**config.mk**
```make
export PLATFORM = ihp-sg13g2
export DESIGN_NAME = counter4_ctrl
export DESIGN_NICKNAME = d
export VERILOG_FILES = /design/src/rtl/counter4_pkg.sv /design/src/rtl/counter4_prescaler.sv /design/src/rtl/counter4_ctrl.sv
export SDC_FILE = /design/constraint.sdc
export NUM_CORES = 1
export LEC_CHECK = 0
export BUFFER_PORTS_ARGS = -buffer_cell sg13g2_buf_2
export CAP_MARGIN = 20
export CELL_PAD_IN_SITES_DETAIL_PLACEMENT = 1
export CELL_PAD_IN_SITES_GLOBAL_PLACEMENT = 2
export CORE_AREA = 18 18 81 84
export CTS_CLUSTER_SIZE = 7
export DETAILED_ROUTE_END_ITERATION = 7
export DIE_AREA = 0 0 99 102
export PLACE_DENSITY_LB_ADDON = 0.1
export SLEW_MARGIN = 20
export SYNTH_ARGS = -nofsm -noshare
export SYNTH_HDL_FRONTEND = slang
export SYNTH_HIERARCHICAL = 1
export SYNTH_SLANG_ARGS = --single-unit
```
**constraint.sdc**
```tcl
create_clock -name clk -period 2.4 [get_ports clk]
set_input_delay 0.12 -clock clk [delete_from_list [all_inputs] [get_ports clk]]
set_output_delay 0.12 -clock clk [all_outputs]
set_load 0.02 [all_outputs]
```
**src/rtl/counter4_pkg.sv**
```systemverilog
// counter4_pkg: shared state encoding and default sizing for the counter sequencer.
package counter4_pkg;
    typedef enum logic [1:0] {
        IDLE  = 2'd0,
        RUN   = 2'd1,
        PAUSE = 2'd2,
        DONE  = 2'd3
    } state_t;
    localparam int DEF_WIDTH    = 2;
    localparam int DEF_PRESCALE = 4;
endpackage

```
**src/rtl/counter4_prescaler.sv**
```systemverilog
// counter4_prescaler: divides clk by PRESCALE; advances only while enabled and not held.
module counter4_prescaler
    import counter4_pkg::*;
#(
    parameter int PRESCALE = DEF_PRESCALE
) (
    input  logic clk,
    input  logic rst_n,
    input  logic i_en,
    input  logic i_hold,
    input  logic i_clear,
    output logic o_tick
);
    localparam int PS_W = $clog2(PRESCALE) > 0 ? $clog2(PRESCALE) : 1;
    localparam logic [PS_W-1:0] PS_MAX = PS_W'(PRESCALE - 1);
    logic [PS_W-1:0] r_ps;
    logic            w_adv;
    assign w_adv  = i_en && !i_hold;
    assign o_tick = w_adv && (r_ps == PS_MAX);
    always_ff @(posedge clk or negedge rst_n) begin
        if (!rst_n)
            r_ps <= '0;
        else if (i_clear)
            r_ps <= '0;
        else if (w_adv)
            r_ps <= (r_ps == PS_MAX) ? '0 : r_ps + PS_W'(1);
    end
endmodule

```
**src/rtl/counter4_ctrl.sv**
```systemverilog
// counter4_ctrl: run/pause/stop sequencer owning the count register, with one-shot
// or auto-reload termination at a terminal value latched when a run starts.
module counter4_ctrl
    import counter4_pkg::*;
#(
    parameter int WIDTH    = DEF_WIDTH,
    parameter int PRESCALE = DEF_PRESCALE
) (
    input  logic             clk,
    input  logic             rst_n,
    input  logic             start,
    input  logic             stop,
    input  logic             pause,
    input  logic             reload,
    input  logic [WIDTH-1:0] tc_value,
    output logic             cnt_en,
    output logic [WIDTH-1:0] count,
    output logic             busy,
    output logic             done,
    output logic [1:0]       state
);
    state_t           r_state, w_next;
    logic [WIDTH-1:0] r_count, r_tc;
    logic             r_reload, r_done;
    logic             w_launch, w_tick, w_term;
    assign w_launch = start && !stop && (r_state == IDLE || r_state == DONE);
    assign w_term   = w_tick && (r_count == r_tc);
    // stop folds into hold so the tick is suppressed on the aborting edge
    counter4_prescaler #(.PRESCALE(PRESCALE)) u_ps (
        .clk    (clk),
        .rst_n  (rst_n),
        .i_en   (r_state == RUN),
        .i_hold (pause || stop),
        .i_clear(stop || w_launch),
        .o_tick (w_tick)
    );
    always_ff @(posedge clk or negedge rst_n) begin
        if (!rst_n)
            r_state <= IDLE;
        else
            r_state <= w_next;
    end
    always_comb begin
        w_next = r_state;
        cnt_en = w_tick;
        busy   = (r_state == RUN) || (r_state == PAUSE);
        if (stop)
            w_next = IDLE;
        else if (w_launch)
            w_next = RUN;
        else if (r_state == RUN && pause)
            w_next = PAUSE;
        else if (r_state == PAUSE && !pause)
            w_next = RUN;
        else if (w_term && !r_reload)
            w_next = DONE;
    end
    always_ff @(posedge clk or negedge rst_n) begin
        if (!rst_n) begin
            r_count  <= '0;
            r_tc     <= '0;
            r_reload <= 1'b0;
            r_done   <= 1'b0;
        end else begin
            r_done <= w_term;
            if (stop || w_launch)
                r_count <= '0;
            else if (w_term)
                r_count <= r_reload ? '0 : r_count;
            else if (w_tick)
                r_count <= r_count + WIDTH'(1);
            if (w_launch) begin
                r_tc     <= tc_value;
                r_reload <= reload;
            end
        end
    end
    assign count = r_count;
    assign done  = r_done;
    assign state = r_state;
endmodule

```
**ihp-sg13g2_excerpts/config.mk**
```make
# Excerpt of ihp-sg13g2/config.mk
# A value set with ?= is a default, which the design's own settings replace.
export DONT_USE_CELLS += \
sg13g2_lgcp_1 \
sg13g2_sighold \
sg13g2_slgcp_1 \
sg13g2_dfrbp_2
export CORE_MARGIN ?= 17.5
export PLACE_DENSITY ?= 0.65
export MIN_ROUTING_LAYER    ?= Metal2
export MAX_ROUTING_LAYER    ?= Metal5
```
**ihp-sg13g2_excerpts/tech.lef**
```lef
# Excerpt of ihp-sg13g2/lef/sg13g2_tech.lef
LAYER Metal1
  TYPE ROUTING ;
  DIRECTION HORIZONTAL ;
  PITCH 0.42 ;
  WIDTH 0.16 ;
END Metal1
LAYER Metal2
  TYPE ROUTING ;
  DIRECTION VERTICAL ;
  PITCH 0.48 ;
  WIDTH 0.20 ;
END Metal2
LAYER Metal3
  TYPE ROUTING ;
  DIRECTION HORIZONTAL ;
  PITCH 0.42 ;
  WIDTH 0.20 ;
END Metal3
LAYER Metal4
  TYPE ROUTING ;
  DIRECTION VERTICAL ;
  PITCH 0.48 ;
  WIDTH 0.20 ;
END Metal4
LAYER Metal5
  TYPE ROUTING ;
  DIRECTION HORIZONTAL ;
  PITCH 0.42 ;
  WIDTH 0.20 ;
END Metal5
# Excerpt of ihp-sg13g2/lef/sg13g2_stdcell.lef
SITE CoreSite
  CLASS CORE ;
  SIZE 0.48 BY 3.78 ;
END CoreSite
```
**ihp-sg13g2_excerpts/setRC.tcl**
```tcl
# Excerpt of ihp-sg13g2/setRC.tcl
# kohm/um and pF/um, for estimates until the routed wires are extracted.
set_layer_rc -layer Metal2 -resistance 2.53519E-03 -capacitance 1.69121E-04
set_layer_rc -layer Metal3 -resistance 1.54329E-03 -capacitance 1.82832E-04
set_layer_rc -layer Metal4 -resistance 6.31424E-04 -capacitance 1.66454E-04
set_layer_rc -layer Metal5 -resistance 6.84051E-04 -capacitance 8.57431E-05
set_wire_rc -signal -resistance 2.07259E-03 -capacitance 1.73072E-04
set_wire_rc -clock -resistance 2.48603E-03 -capacitance 1.44812E-04
```
**ihp-sg13g2_excerpts/cells.lib**
```liberty
/* An excerpt, not the whole library; the values are those that the flow read. It holds, for a
   selection of cell families, the type with the most total area after synthesis of run 1. Some
   cells of the worst setup path after synthesis of run 1 are included. Some of that path's arcs
   have their delay table, with only the index points near the path's slews and loads. The other
   tables are samples, cut to their first index points. Other cells, attributes and tables are
   omitted. */
/* ihp-sg13g2/lib/sg13g2_stdcell_typ_1p20V_25C.lib */
library (sg13g2_stdcell_typ_1p20V_25C) {
  delay_model : table_lookup;
  capacitive_load_unit (1,pf);
  leakage_power_unit : "1pW";
  time_unit : "1ns";
  voltage_unit : "1V";
  input_threshold_pct_fall : 50;
  input_threshold_pct_rise : 50;
  nom_temperature : 25;
  nom_voltage : 1.2;
  output_threshold_pct_fall : 50;
  output_threshold_pct_rise : 50;
  slew_lower_threshold_pct_fall : 20;
  slew_lower_threshold_pct_rise : 20;
  slew_upper_threshold_pct_fall : 80;
  slew_upper_threshold_pct_rise : 80;
  operating_conditions (sg13g2_stdcell_typ_1p20V_25C) {
    process : 1;
    temperature : 25;
    voltage : 1.2;
  }
  power_lut_template (POWER_7x7ds1) {
    variable_1 : input_transition_time;
    variable_2 : total_output_net_capacitance;
  }
  lu_table_template (TIMING_DELAY_7x7ds1) {
    variable_1 : input_net_transition;
    variable_2 : total_output_net_capacitance;
  }
  power_lut_template (passive_POWER_7x1ds1) {
    variable_1 : input_transition_time;
  }
  cell (sg13g2_dfrbpq_1) {
    area : 48.9888;
    cell_leakage_power : 510.516;
    pin (Q) {
      direction : "output";
      function : "IQ";
      timing () {
        related_pin : "CLK";
        timing_sense : non_unate;
        timing_type : rising_edge;
        cell_rise (TIMING_DELAY_7x7ds1) {
          index_1 ("0.0186, 0.0966");
          index_2 ("0.0234, 0.039, 0.0648");
          values ( \
            "0.221556, 0.264872, 0.336742", \
            "0.259702, 0.303134, 0.374646" \
          );
        }
      }
    }
    pin (CLK) {
      direction : "input";
      capacitance : 0.00276968;
      internal_power () {
        rise_power (passive_POWER_7x1ds1) {
          index_1 ("0.0186, 0.0966");
          values ( \
            "0.0110468, 0.0106605" \
          );
        }
      }
    }
    pin (D) {
      direction : "input";
      capacitance : 0.00141962;
    }
    pin (RESET_B) {
      direction : "input";
      capacitance : 0.00508666;
    }
    ff (IQ,IQN) {
      clear : "RESET_B'";
      clocked_on : "CLK";
      next_state : "D";
    }
  }
  cell (sg13g2_inv_1) {
    area : 5.4432;
    pin (Y) {
      direction : "output";
      function : "!(A)";
      timing () {
        related_pin : "A";
        timing_sense : negative_unate;
        timing_type : combinational;
        cell_fall (TIMING_DELAY_7x7ds1) {
          index_1 ("0.0966, 0.174, 0.3294");
          index_2 ("0.001, 0.0234, 0.039");
          values ( \
            "0.0396842, 0.11785, 0.155482", \
            "0.0504068, 0.151895, 0.196172", \
            "0.0639681, 0.20284, 0.259958" \
          );
        }
      }
    }
    pin (A) {
      direction : "input";
      capacitance : 0.00286745;
    }
  }
  cell (sg13g2_mux2_1) {
    area : 18.144;
    cell_leakage_power : 246.339;
    pin (X) {
      direction : "output";
      function : "(!S*A0)+(S*A1)";
      internal_power () {
        related_pin : "S";
        rise_power (POWER_7x7ds1) {
          index_1 ("0.0186, 0.0966");
          index_2 ("0.001, 0.0234");
          values ( \
            "0.00907677, 0.00945737", \
            "0.00898543, 0.00934673" \
          );
        }
      }
    }
    pin (A0) {
      direction : "input";
      capacitance : 0.00278055;
    }
    pin (A1) {
      direction : "input";
      capacitance : 0.00288461;
    }
    pin (S) {
      direction : "input";
      capacitance : 0.00505031;
    }
  }
  cell (sg13g2_nand3b_1) {
    area : 12.7008;
    pin (Y) {
      direction : "output";
      function : "!(!A_N*B*C)";
      timing () {
        related_pin : "B";
        timing_sense : negative_unate;
        timing_type : combinational;
        cell_fall (TIMING_DELAY_7x7ds1) {
          index_1 ("0.0966, 0.174, 0.3294");
          index_2 ("0.001, 0.0234");
          values ( \
            "0.0810279, 0.225939", \
            "0.0980159, 0.25704", \
            "0.121287, 0.31072" \
          );
        }
      }
    }
    pin (A_N) {
      direction : "input";
      capacitance : 0.00222256;
    }
    pin (B) {
      direction : "input";
      capacitance : 0.00297309;
    }
    pin (C) {
      direction : "input";
      capacitance : 0.00298984;
    }
  }
  cell (sg13g2_nor3_1) {
    area : 9.072;
    cell_leakage_power : 95.0841;
    pin (Y) {
      direction : "output";
      function : "!(A+B+C)";
    }
    pin (A) {
      direction : "input";
      capacitance : 0.00301098;
    }
    pin (B) {
      direction : "input";
      capacitance : 0.00302226;
    }
    pin (C) {
      direction : "input";
      capacitance : 0.00289876;
    }
  }
  cell (sg13g2_nor4_2) {
    area : 21.7728;
    pin (Y) {
      direction : "output";
      function : "!(A+B+C+D)";
      timing () {
        related_pin : "A";
        timing_sense : negative_unate;
        timing_type : combinational;
        cell_rise (TIMING_DELAY_7x7ds1) {
          index_1 ("0.0186, 0.0966");
          index_2 ("0.001, 0.0468");
          values ( \
            "0.111204, 0.386114", \
            "0.13666, 0.41212" \
          );
        }
      }
    }
    pin (A) {
      direction : "input";
      capacitance : 0.00575888;
    }
    pin (B) {
      direction : "input";
      capacitance : 0.00571716;
    }
    pin (C) {
      direction : "input";
      capacitance : 0.00567206;
    }
    pin (D) {
      direction : "input";
      capacitance : 0.00553397;
    }
  }
  cell (sg13g2_xor2_1) {
    area : 14.5152;
    cell_leakage_power : 184.817;
    pin (X) {
      direction : "output";
      function : "(A^B)";
    }
    pin (A) {
      direction : "input";
      capacitance : 0.00574527;
    }
    pin (B) {
      direction : "input";
      capacitance : 0.00513561;
    }
  }
}
```
# Word level (Yosys, flattened, before mapping)
# Index checks and enable logic that the tools add are counted.
# Widths: inputs -> output; s select.
# totals
register_bits	10
in_bits	8
output_inout_bits	7
word_cells	47
# op_classes
add_sub_neg	2
n_eq_ne	6
n_mux	12
n_reduce_logical	21
# op_table
cell	count
$mux 2	12
$logic_and 1x1->1	8
$eq 2x2->1 const B	3
$reduce_bool 5->1	1
$add 2x1->2 const B	2
$logic_not 1->1	4
$logic_or 1x1->1	4
$ne 3x2->1 const B	1
$reduce_bool 3->1	1
$eq 2x1->1 const B	1
$eq 2x2->1	1
$logic_not 2->1	1
$reduce_and 2->1	1
$reduce_bool 2->1	1

# Depth between registers and ports, before layout
# Gate-level depths: netlist of run 1.
# logic_depth
ltp_word	11
ltp_mapped	7
depth_no_buf	7

# Hierarchy
# The synthesis of run 1 kept the hierarchy.
# by_module_without_submodules
mod	instances	cells_per_inst	area_per_inst_um2	seq_area_each_um2
counter4_ctrl	1	46	792.9	391.9
counter4_prescaler	1	10	176.0	98.0

# Worst setup path before layout of run 1
# OpenSTA, ideal clock, no wires.
# synth_timing
kind	register to register
start	register r_state[0], in the netlist state[0]
end	register r_state[1], in the netlist state[1]
setup_time_ns	0.130
arrival_ns	1.244
t_required_ns	2.270
slack_ns	1.026
path_stages_with_launch	8
path_buffers	0
synth_period_minus_slack_ns	1.374
cell_sequence	dfrbpq_1 nor2b_1 nand3b_1 nor2_1 inv_1 nor4_2 a21oi_1 nor3_1
# synth_via
elab_chain_len	6
elab_cells_between_ends	17
cone_classes	eq/ne: 3; mux: 4; reduce/logical: 10
# synth_lines
element	line	source
start: declaration	counter4_ctrl.sv:22	state_t r_state, w_next;
start signal: assignment	counter4_ctrl.sv:41	r_state <= w_next;
$eq 2x1->1	counter4_ctrl.sv:32	.i_en (r_state == RUN),
$logic_and 1x1->1	counter4_prescaler.sv:18	assign w_adv = i_en && !i_hold;
$logic_and 1x1->1	counter4_prescaler.sv:19	assign o_tick = w_adv && (r_ps == PS_MAX);
named net cnt_en	counter4_ctrl.sv:16	output logic cnt_en,
$logic_and 1x1->1	counter4_ctrl.sv:27	assign w_term = w_tick && (r_count == r_tc);
$logic_and 1x1->1	counter4_ctrl.sv:55	else if (w_term && !r_reload)
$reduce_bool 5->1 (no source line)	n/a	
# The timed path passes the listed nets, and every way through them passes these cells.
# A chain may end at the register's enable or synchronous reset.

# Worst setup path after layout of run 1
# layout_timing
start	register r_state[0], in the netlist state[0]
end	register r_state[1], in the netlist state[1]
# layout_via
elab_chain_len	6
elab_cells_between_ends	17
cone_classes	eq/ne: 3; mux: 4; reduce/logical: 10
# layout_lines
element	line
$eq 2x2->1 or $eq 2x1->1 (tied branches)	counter4_ctrl.sv:53, counter4_ctrl.sv:32, counter4_ctrl.sv:51
$logic_and 1x1->1 (on tied branches)	counter4_ctrl.sv:53, counter4_prescaler.sv:18
$mux 2 or $logic_and 1x1->1 (tied branches)	counter4_ctrl.sv:53, counter4_prescaler.sv:19
$mux 2 or $logic_and 1x1->1 (tied branches)	counter4_ctrl.sv:51, counter4_ctrl.sv:27
$mux 2 or $logic_and 1x1->1 (tied branches)	counter4_ctrl.sv:49, counter4_ctrl.sv:55
$mux 2 or $reduce_bool 5->1 (tied branches)	n/a
# Parallel ways exist; a longest one is shown, timed or not.

# The excerpt's cells in the synthesized netlist of run 1
# synth_cells_by_type
cell	count	area_um2
dfrbpq_1	10	489.9
mux2_1	3	54.4
nor3_1	5	45.4
xor2_1	3	43.5
inv_1	5	27.2
nor4_2	1	21.8
nand3b_1	1	12.7
types not in the excerpt (12)	28	274.0
all cells	56	968.9

# Slew, load and delay along the worst setup path after synthesis of run 1
# OpenSTA, ideal clock, no wires.
# synth_path_start
kind	register to register
launch_clk_at_ns	0.0000
# synth_arcs
cell	pins	edge_in_out	input_transition_ns	load_cap_pF	cell_delay_ns	out_arrival_ns
dfrbpq_1	CLK to Q	rise to rise	0.0000	0.0338	0.2412	0.2412
nor2b_1	B_N to Y	rise to rise	0.1447	0.0085	0.1627	0.4040
nand3b_1	B to Y	rise to fall	0.1056	0.0079	0.1282	0.5322
nor2_1	B to Y	fall to rise	0.0989	0.0288	0.2351	0.7673
inv_1	A to Y	rise to fall	0.2521	0.0117	0.1148	0.8821
nor4_2	A to Y	fall to rise	0.0840	0.0091	0.1812	1.0633
a21oi_1	A2 to Y	rise to fall	0.1444	0.0030	0.0943	1.1576
nor3_1	B to Y	fall to rise	0.0529	0.0014	0.0860	1.2437
# synth_capture
arrival_ns	1.2437
t_required_ns	2.2700
slack_ns	1.0264

==> summary.md, run 1 <==
| Metric | Value |
|---|---|
| Die Wd | 99 um |
| Number of buffers created by CTS | 3 |
| Average cell area after synthesis | 17.30 um2 |
| Count of routing violations after the opening detailed-route iteration | 27 |
| Setup fix buffers added after clock tree synthesis | 0 |
| Via density per instance | 5.514 |
| Share of layout cells above drive strength 1 | 27.03% |
| Largest net degree at the start of global routing | 9 |
| Headroom to the max-slew limit | 91.10% |
| Number of global-route vias before repair | 468 |
| CTS Hold Bufs | 0 |
| Metal4 Use GR | 0% |
| Layout fillers | 312 |
| Post-synth top cells | sg13g2_dfrbpq_1 (10), sg13g2_nor2_1 (6), sg13g2_inv_1 (5), sg13g2_nor3_1 (5) |
| Maximum vdd ir drop | 0.4286 mV |
| Crit path largest cell delay | 240 ps |
| Synth top area cells | sg13g2_dfrbpq_1 (51%), sg13g2_mux2_1 (5.6%), sg13g2_nor3_1 (4.7%) |
| Dominant cell by count in the synthesized netlist | sg13g2_dfrbpq_1 |
| Unrepaired setup endpoints after global routing | false |
| Status | finished clean |
| Post-place setup slack | 976.6 ps |
| Warnings, synthesis | 4 |
| H-Tree Level Count | 1 |
| Highest attainable clock frequency | 701.8 MHz |
| Max Clock Skew | 1.727 ps |
| Library cell with the largest summed area after synthesis | sg13g2_dfrbpq_1 |
| DP Wirelength | 1.492 mm |
| Critical path buffers and inverters | 1 |
| DR vias | 408 |
| RR Startpoint | state[0] |
| Placed standard-cell area | 1103 um2 |
| Dominant delay contributor by cell family on the critical path | simple AND/OR/NAND/NOR gates |
| Metal3 GRT Util | 4.274% |
| Startpoint class of the critical path | register |
| Antenna violations before repair | 0 |
| Final estimated routing congestion in global placement | 0.4778 |
| Distinct cell type count of the synthesized netlist | 19 |
| Worst Path Class, Setup | register to register |
| Worst skew pair latency | 160 ps |
| Register share of total power | 70.7% |
| Flip-flop cell with the highest count after synthesis | sg13g2_dfrbpq_1 |
| Number of input and output port buffers inserted | 14 |
| Metal2 usage | 7.099% |
| Final period util | 59.37% |
| Switching Share | 18.94% |
| Crit path capture type | register |
| Core Area | 4010 um2 |
| Maximum net fanout on the critical path | 5 |
| Final hold viol count | 0 |
| Area share of the largest cell type after synthesis | 50.56% |
| Post-Synthesis Cells | 56 |
| Number of diodes added for antenna fixing | 0 |
| Post-route worst setup slack | 975.1 ps |
| Type of the most critical hold path | input pin to asynchronous set/reset pin |
| Initial standard-cell utilization of the core | 24.16% |
| Die Footprint | 10,100 um2 |
| Master of the slowest instance on the critical path | sg13g2_dfrbpq_1 |
| Cell Chain, Critical Path | nor2b_1, nand3b_1, nor2_1, inv_1, nor4_2, a21oi_1, nor3_1 |
| Sequential share of the synthesized area | 50.56% |
| Leakage power | 0.1752 uW |
| Final worst path period need | 1425 ps |
| Sum of negative setup slack | 0 ps |
| Number of nets with antenna violations after detailed routing | 0 |
| Clock network power share | 16.1% |
| Power density relative to cell area | 318.2 nW/um2 |
| Least-Margin Pin Slew | 223.0 ps |
| Mapped Nets | 64 |
| Num Clock Sinks | 10 |
| Final count of pins violating max slew | 0 |
| Die height | 102 um |
| Cells resized by post-CTS repair | 0 |
| Total of max-cap violations | 0 |
| Required time at the endpoint of the critical path | 2430 ps |
| Critical path origin | state[0] |
| N_taps | 0 |
| Total standard cell area after synthesis | 968.9 um2 |
| Overall overflow remaining after global route | 0 |
| Finished layout cell area | 1130 um2 |
| Number of iterations in the first detailed-routing pass | 3 |
| Worst hold slack across all endpoints | 148.7 ps |
| Switching pwr | 68.14 uW |
| Final number of setup-violating endpoints | 0 |
| Portion of total power attributed to combinational logic | 13.3% |
| Standard-cell rows | 17 |
| Synthesized flop and latch total | 10 |
| Clock-pin slew on the worst setup and hold paths | 60 ps |
| Synthesis-to-finish area growth | 16.67% |
| Data arrival at the endpoint of the critical path | 1460 ps |
| Wire length of the first global-routing pass | 3.016 mm |
| TritonCTS clock tree | done |
| Number of max-fanout violations in the final report | 0 |
| Longest Clk Path Bufs | 2 |
| Master cell of the clock root buffer | sg13g2_buf_2 |
| Net count reported at finish | 84 |
| GR peak layer | Metal2 |
| Int Pwr | 291.4 uW |
| Io pins | 15 |
| Routed length per placed instance | 25.27 um |
| Residual DRC count | 0 |
| Total global-route track usage | 2.774% |
| Total length of routed wires | 1.870 mm |
==> power groups by stage <==
stage / clock (uW) / combinational [uW] / sequential (uW)
6_report: 57.9 / 47.7 / 254
5_1_grt: 70.4 / 52.5 / 255
4_1_cts: 61.9 / 48.3 / 254
3_5_place_dp: 0 / 48.2 / 258
3_3_place_gp: 0 / 47.2 / 259
2_1_floorplan: 0 / 32.3 / 255
==> area by class of cell <==
type / instances / area [um2] / share of cell area [%]
Clock buffer: 3 / 27.22 / 2.408
Multi-Input combinational cell: 41 / 451.8 / 39.97
Sequential cell: 10 / 489.9 / 43.34
Inverter: 5 / 27.22 / 2.408
Timing Repair Buffer: 15 / 134.3 / 11.88
==> cells in the final DEF, fill, tap and decap left out, drive strengths merged <==
master,count
nand2,1
a21oi,4
mux2,3
buf,18
a21o,2
and4,1
xnor2,2
nor2b,4
nor3,5
o21ai,2
dfrbpq,10
nor4,1
a221oi,1
xor2,3
nor2,7
nand2b,2
or2,2
inv,5
nand3b,1
==> path summary, 6_finish.rpt <==
path	to	cells past startpoint	slack [ps]
max	state[1]	7	980
min	u_ps/r_ps[1]	1	150
max reg2reg	state[1]	7	980
min reg2reg	count[1]	2	330
max in group asynchronous	r_tc[1]	2	1960
min in group clk	r_tc[0]	2	150
==> logic make-up (layout without fill, tap and decap cells) <==
family	count (synthesis)	count (layout)	share of synthesized area, %
xor+xnor	5	5	7.491
buf+inv	5	23	2.809
compound gates	9	9	9.738
simple gates	24	24	23.78
mux	3	3	5.618
flops	10	10	50.56
==> flip-flops by register name, summed over array words and instances (netlist names) <==
register   flops
state          2
done           1
r_reload       1
count          2
r_tc           2
u_ps/r_ps      2
==> per-layer routing <==
metal / routed length (um) / vias up
Metal4: 0 / 0
Metal5: 0 / -
Metal2: 1037 / 174
Metal3: 833 / 0
Metal1: - / 234
==> stage by stage <==
step	instances	utilization (%)	power [uW]
finish	74	28.19	359.7
global route	74	28.19	378.3
CTS	74	28.19	364.4
detailed placement	71	27.51	306.3
global placement	71	27.51	305.7
floorplan	56	-	287.2
Power figures use the tool's default switching activity.
==> inputs of run 2 (changes only) <==
clock period = 1.3 ns   (was 2.4 ns; I/O delays follow)
==> run 2 against run 1 <==
Against the previous run: worst setup slack got worse by 840 ps; sequential power up 83%; sequential share of layout area decreased by 0.95 points.
==> summary.md, run 2 (synthesis gave the netlist of run 1 again) <==
| Metric | Value |
|---|---|
| Commonest non-fill, non-tap cell in the layout | sg13g2_buf_2 |
| Number of iterations in the first detailed-routing pass | 2 |
| Sum of negative setup slack | 0 ps |
| Initial standard-cell utilization of the core | 24.16% |
| Required time at the endpoint of the critical path | 1330 ps |
| TritonCTS clock tree | done |
| Maximum net fanout on the critical path | 3 |
| Die Footprint | 10,100 um2 |
| Number of nets with antenna violations after detailed routing | 0 |
| Antenna violations before repair | 0 |
| Metal3 wire length | 846 um |
| Final count of pins violating max slew | 0 |
| Worst hold slack across all endpoints | 89.80 ps |
| Final number of setup-violating endpoints | 0 |
| Number of input and output port buffers inserted | 14 |
| H-Tree Level Count | 1 |
| Least-Margin Pin Slew | 189.9 ps |
| Standard-cell rows | 17 |
| Num Clock Sinks | 10 |
| Number of global-route vias before repair | 488 |
| Status | finished clean |
| Setup fix buffers added after clock tree synthesis | 0 |
| Metal4 routed WL | 2 um |
| Highest attainable clock frequency | 857.6 MHz |
| Worst skew pair latency | 160 ps |
| Type of the most critical hold path | input pin to register |
| Worst Path Class, Setup | register to register |
| Clock-pin slew on the worst setup and hold paths | 60 ps |
| Overall overflow remaining after global route | 0 |
| Via density per instance | 5.662 |
| DP Wirelength | 1.559 mm |
| Startpoint class of the critical path | register |
| Core Area | 4010 um2 |
| Largest net degree at the start of global routing | 8 |
| Final period util | 89.69% |
| Master cell of the clock root buffer | sg13g2_buf_2 |
| Total of max-cap violations | 0 |
| Number of buffers created by CTS | 3 |
| Die height | 102 um |
| Total global-route track usage | 3.045% |
| Data arrival at the endpoint of the critical path | 1200 ps |
| Number of max-fanout violations in the final report | 0 |
| Total length of routed wires | 1.925 mm |
| Longest Clk Path Bufs | 2 |
| Most frequent cells in the layout | sg13g2_buf_2 (17), sg13g2_dfrbpq_1 (10), sg13g2_nor3_1 (5), sg13g2_inv_1 (5), sg13g2_nor2_1 (5) |
| Max Clock Skew | 2.513 ps |
| Die Wd | 99 um |
| Number of diodes added for antenna fixing | 0 |
| Finished layout cell area | 1156 um2 |
| Leakage power | 0.1744 uW |
| Final worst path period need | 1166 ps |
| Share of layout cells above drive strength 1 | 27.27% |
| Maximum vdd ir drop | 2.698 mV |
| CTS Hold Bufs | 0 |
| Placed standard-cell area | 1129 um2 |
| Synthesis-to-finish area growth | 19.29% |
| Crit path capture type | register |
| N_taps | 0 |
| Routed length per placed instance | 25.00 um |
| Register area | 489.9 um2 |
| Unrepaired setup endpoints after global routing | false |
| Headroom to the max-slew limit | 92.43% |
| Net count reported at finish | 87 |
| Io pins | 15 |
| Residual DRC count | 0 |
| Final Core Density | 28.82% |
| Count of routing violations after the opening detailed-route iteration | 49 |
| Multi-input gate area in the final layout | 455.4 um2 |
| Wire length of the first global-routing pass | 3.218 mm |
| Cells resized by post-CTS repair | 0 |
| Power density relative to cell area | 576.2 nW/um2 |
| DR vias | 436 |
| Layout fillers | 303 |
| Post-layout power | 666.0 uW |
| Final hold viol count | 0 |
| Final estimated routing congestion in global placement | 0.4912 |
| Sum of routed wire segments on Metal2 | 1.075 mm |
[run 2: final cells by class]
type	instances	area share (%)
Clock buffer	3	2.355
Inverter	5	2.355
Timing Repair Buffer	18	13.50
Sequential cell	10	42.39
Multi-Input combinational cell	41	39.40
[run 2: worst max-delay path: stages (launching register included)]
cell and delay, ps:
sg13g2_dfrbpq_1 190, sg13g2_nor2b_1 140, sg13g2_nand3b_1 160, sg13g2_nor2_2 80
sg13g2_inv_1 70, sg13g2_nor4_2 200, sg13g2_a21oi_1 110, sg13g2_nor3_1 90
[run 2: per-stage QoR]
| stage | setup WS [ps] | instances |
|---|---|---|
| 5_1_grt | 26.78 | 77 |
| 3_3_place_gp | 190.6 | 74 |
| 2_1_floorplan | 16.81 | 56 |
| 6_report | 134.0 | 77 |
| 4_1_cts | 121.6 | 77 |
| 3_5_place_dp | 149.7 | 74 |
[run 2: report_power, final]
| group | internal, uW | switching, uW | total [uW] |
|---|---|---|---|
| Combinational | 48.2 | 43.5 | 91.7 |
| Clock | 45.9 | 62.8 | 109 |
| Sequential | 445 | 20.5 | 465 |
[run 2: path summary, 6_finish.rpt]
path / startpoint / to / slack [ps] / cells past startpoint
max: state[0] / state[1] / 130 / 7
min in group asynchronous: rst_n / u_ps/r_ps[1] / 110 / 1
min reg2reg: u_ps/r_ps[0] / u_ps/r_ps[0] / 330 / 2
min: tc_value[0] / r_tc[0] / 90 / 2
max in group asynchronous: rst_n / count[1] / 940 / 2
max reg2reg: state[0] / state[1] / 130 / 7
[run 2: routing by layer]
layer / global-route usage [%] / up-vias / part of all wire [%]
Metal1: - / 241 / -
Metal2: 7.804 / 193 / 56
Metal3: 4.682 / 2 / 44
Metal4: 0 / 0 / 0.10
Metal5: 0 / - / 0
==> inputs of run 3 (changes only) <==
SKIP_CTS_REPAIR_TIMING = 1   (was unset)
clock period = 1.1 ns   (was 1.3 ns; I/O delays follow)
==> run 3 against run 2 <==
Against the previous run: sequential cell count stayed put; critical endpoint unchanged; clock power up 31%; critical path type unchanged; sequential share of layout area is 2.7 points lower; critical path depth up 1; clock skew barely moved; non-clock buffer count grew 5; via count up 8.7%; largest power group unchanged; highest routed layer unchanged; global-route usage is 0.063 points higher; combinational power grew 30%.
==> summary.md, run 3 (synthesis gave the netlist of run 1 again) <==
| Metric | Value |
|---|---|
| Final period util | 97.14% |
| Endpoint of the worst register-to-register path | state[1] |
| Status | finished clean |
| Headroom to the max-slew limit | 92.35% |
| Final count of pins violating max slew | 0 |
| Die Wd | 99 um |
| Number of max-fanout violations in the final report | 0 |
| Worst Hold End | r_tc[1] |
| Register-to-register setup slack | 30 ps |
| Power density relative to cell area | 653.8 nW/um2 |
| Inst Count DP | 74 |
| Longest Clk Path Bufs | 2 |
| Startpoint class of the critical path | register |
| Num Clock Sinks | 10 |
| Type of the most critical hold path | input pin to register |
| Worst skew pair latency | 160 ps |
| RR Startpoint | state[0] |
| Core Area | 4010 um2 |
| Commonest non-fill, non-tap cell in the layout | sg13g2_buf_2 |
| Total length of routed wires | 2.077 mm |
| Worst hold path depth | 2 |
| DR vias | 474 |
| Number of global-route vias before repair | 515 |
| Total of max-cap violations | 0 |
| Io pins | 15 |
| Most frequent cells in the layout | sg13g2_buf_2 (18), sg13g2_buf_1 (9), sg13g2_dfrbpq_1 (8), sg13g2_nor2_1 (5) |
| Final number of setup-violating endpoints | 0 |
| Final hold viol count | 0 |
| Maximum vdd ir drop | 1.670 mV |
| Multi-input gate area in the final layout | 493.5 um2 |
| Register area | 493.5 um2 |
| Routed length per placed instance | 25.02 um |
| Final estimated routing congestion in global placement | 0.4755 |
| Post-route insts no fill | 83 |
| Maximum net fanout on the critical path | 3 |
| Crit path capture type | register |
| Largest net degree at the start of global routing | 7 |
| Antenna violations before repair | 0 |
| HP Start | tc_value[1] |
| Die height | 102 um |
| Master cell of the clock root buffer | sg13g2_buf_2 |
| Worst reg-to-reg path cell count | 8 |
| Net count reported at finish | 92 |
| Highest attainable clock frequency | 935.9 MHz |
| Final Core Density | 31.04% |
| Required time at the endpoint of the critical path | 1140 ps |
| Max Clock Skew | 2.912 ps |
| Least-Margin Pin Slew | 191.7 ps |
| Final worst path period need | 1069 ps |
| Residual DRC count | 0 |
| Overall overflow remaining after global route | 0 |
| H-Tree Level Count | 1 |
| Layout fillers | 305 |
| Number of buffers created by CTS | 3 |
| Clock-pin slew on the worst setup and hold paths | 60 ps |
| N_taps | 0 |
| Share of layout cells above drive strength 1 | 37.35% |
| Leakage power | 0.1688 uW |
| Count of routing violations after the opening detailed-route iteration | 56 |
| Synthesis-to-finish area growth | 28.46% |
| TritonCTS clock tree | done |
| Data arrival at the endpoint of the critical path | 1110 ps |
| Initial standard-cell utilization of the core | 24.16% |
| Total global-route track usage | 3.108% |
| Number of iterations in the first detailed-routing pass | 3 |
| Wire length of the first global-routing pass | 3.240 mm |
| Number of diodes added for antenna fixing | 0 |
| Unrepaired setup endpoints after global routing | true |
| DP Wirelength | 1.566 mm |
| Standard-cell rows | 17 |
| Via density per instance | 5.711 |
| Worst Path Class, Setup | register to register |
| Sum of negative setup slack | 0 ps |
| Number of input and output port buffers inserted | 14 |
| Die Footprint | 10,100 um2 |
| Number of nets with antenna violations after detailed routing | 0 |
## run 3: how the worst max path moves through the flow
| stage | start | endpoint | slack, ps | cells past startpoint |
|---|---|---|---|---|
| 2_1_floorplan | state[0] | state[1] | -20 | 7 |
| 3_3_place_gp | state[0] | state[1] | 80 | 7 |
| 6_report | state[0] | state[1] | 30 | 8 |
| 4_1_cts | state[0] | state[1] | 10 | 7 |
| 3_5_place_dp | state[0] | state[1] | 30 | 7 |
| 5_1_grt | state[0] | state[0] | -70 | 8 |
## run 3: per-layer routing
layer / wire length, um / part of all wire [%] / vias to the layer above / global-route usage (%)
Metal1: - / - / 254 / -
Metal2: 1138 / 55 / 214 / 7.522
Metal3: 911 / 44 / 6 / 5.128
Metal4: 27 / 1.3 / 0 / 0
Metal5: 0 / 0 / - / 0
## run 3: area by class of cell
cell class | instances | share of cell area [%]
clock buffers | 4 | 2.770
inverters | 5 | 2.332
multi-input cells | 41 | 39.65
flip-flops and latches | 10 | 39.65
repair buffers | 23 | 15.60
## run 3: critical path: stages, from the launching register on
cell and delay (ps):
sg13g2_dfrbpq_2 200, sg13g2_nor2b_2 110, sg13g2_nand3b_1 120, sg13g2_nor2_2 90, sg13g2_inv_2 50, sg13g2_nor4_2 160, sg13g2_buf_2 130, sg13g2_nor3_2 40
sg13g2_nor3_2 60
## run 3: power by group
part,switching [uW],internal [uW]
clock,78.3,64.5
sequential,25.8,526
combinational,56.5,62.0
total,161,653
## run 3: per-stage QoR
step	cell area, um2	total power (uW)	hold slack, ps	setup slack [ps]
final	1245	813.7	78.21	31.47
after CTS	1170	812.1	71.22	10.57
after global placement	1136	675.1	244.5	79.87
after global routing	1245	854.9	51.24	-68.89
after detailed placement	1136	672.9	245.7	25.15
after floorplan	979.8	628.9	152.0	-22.46
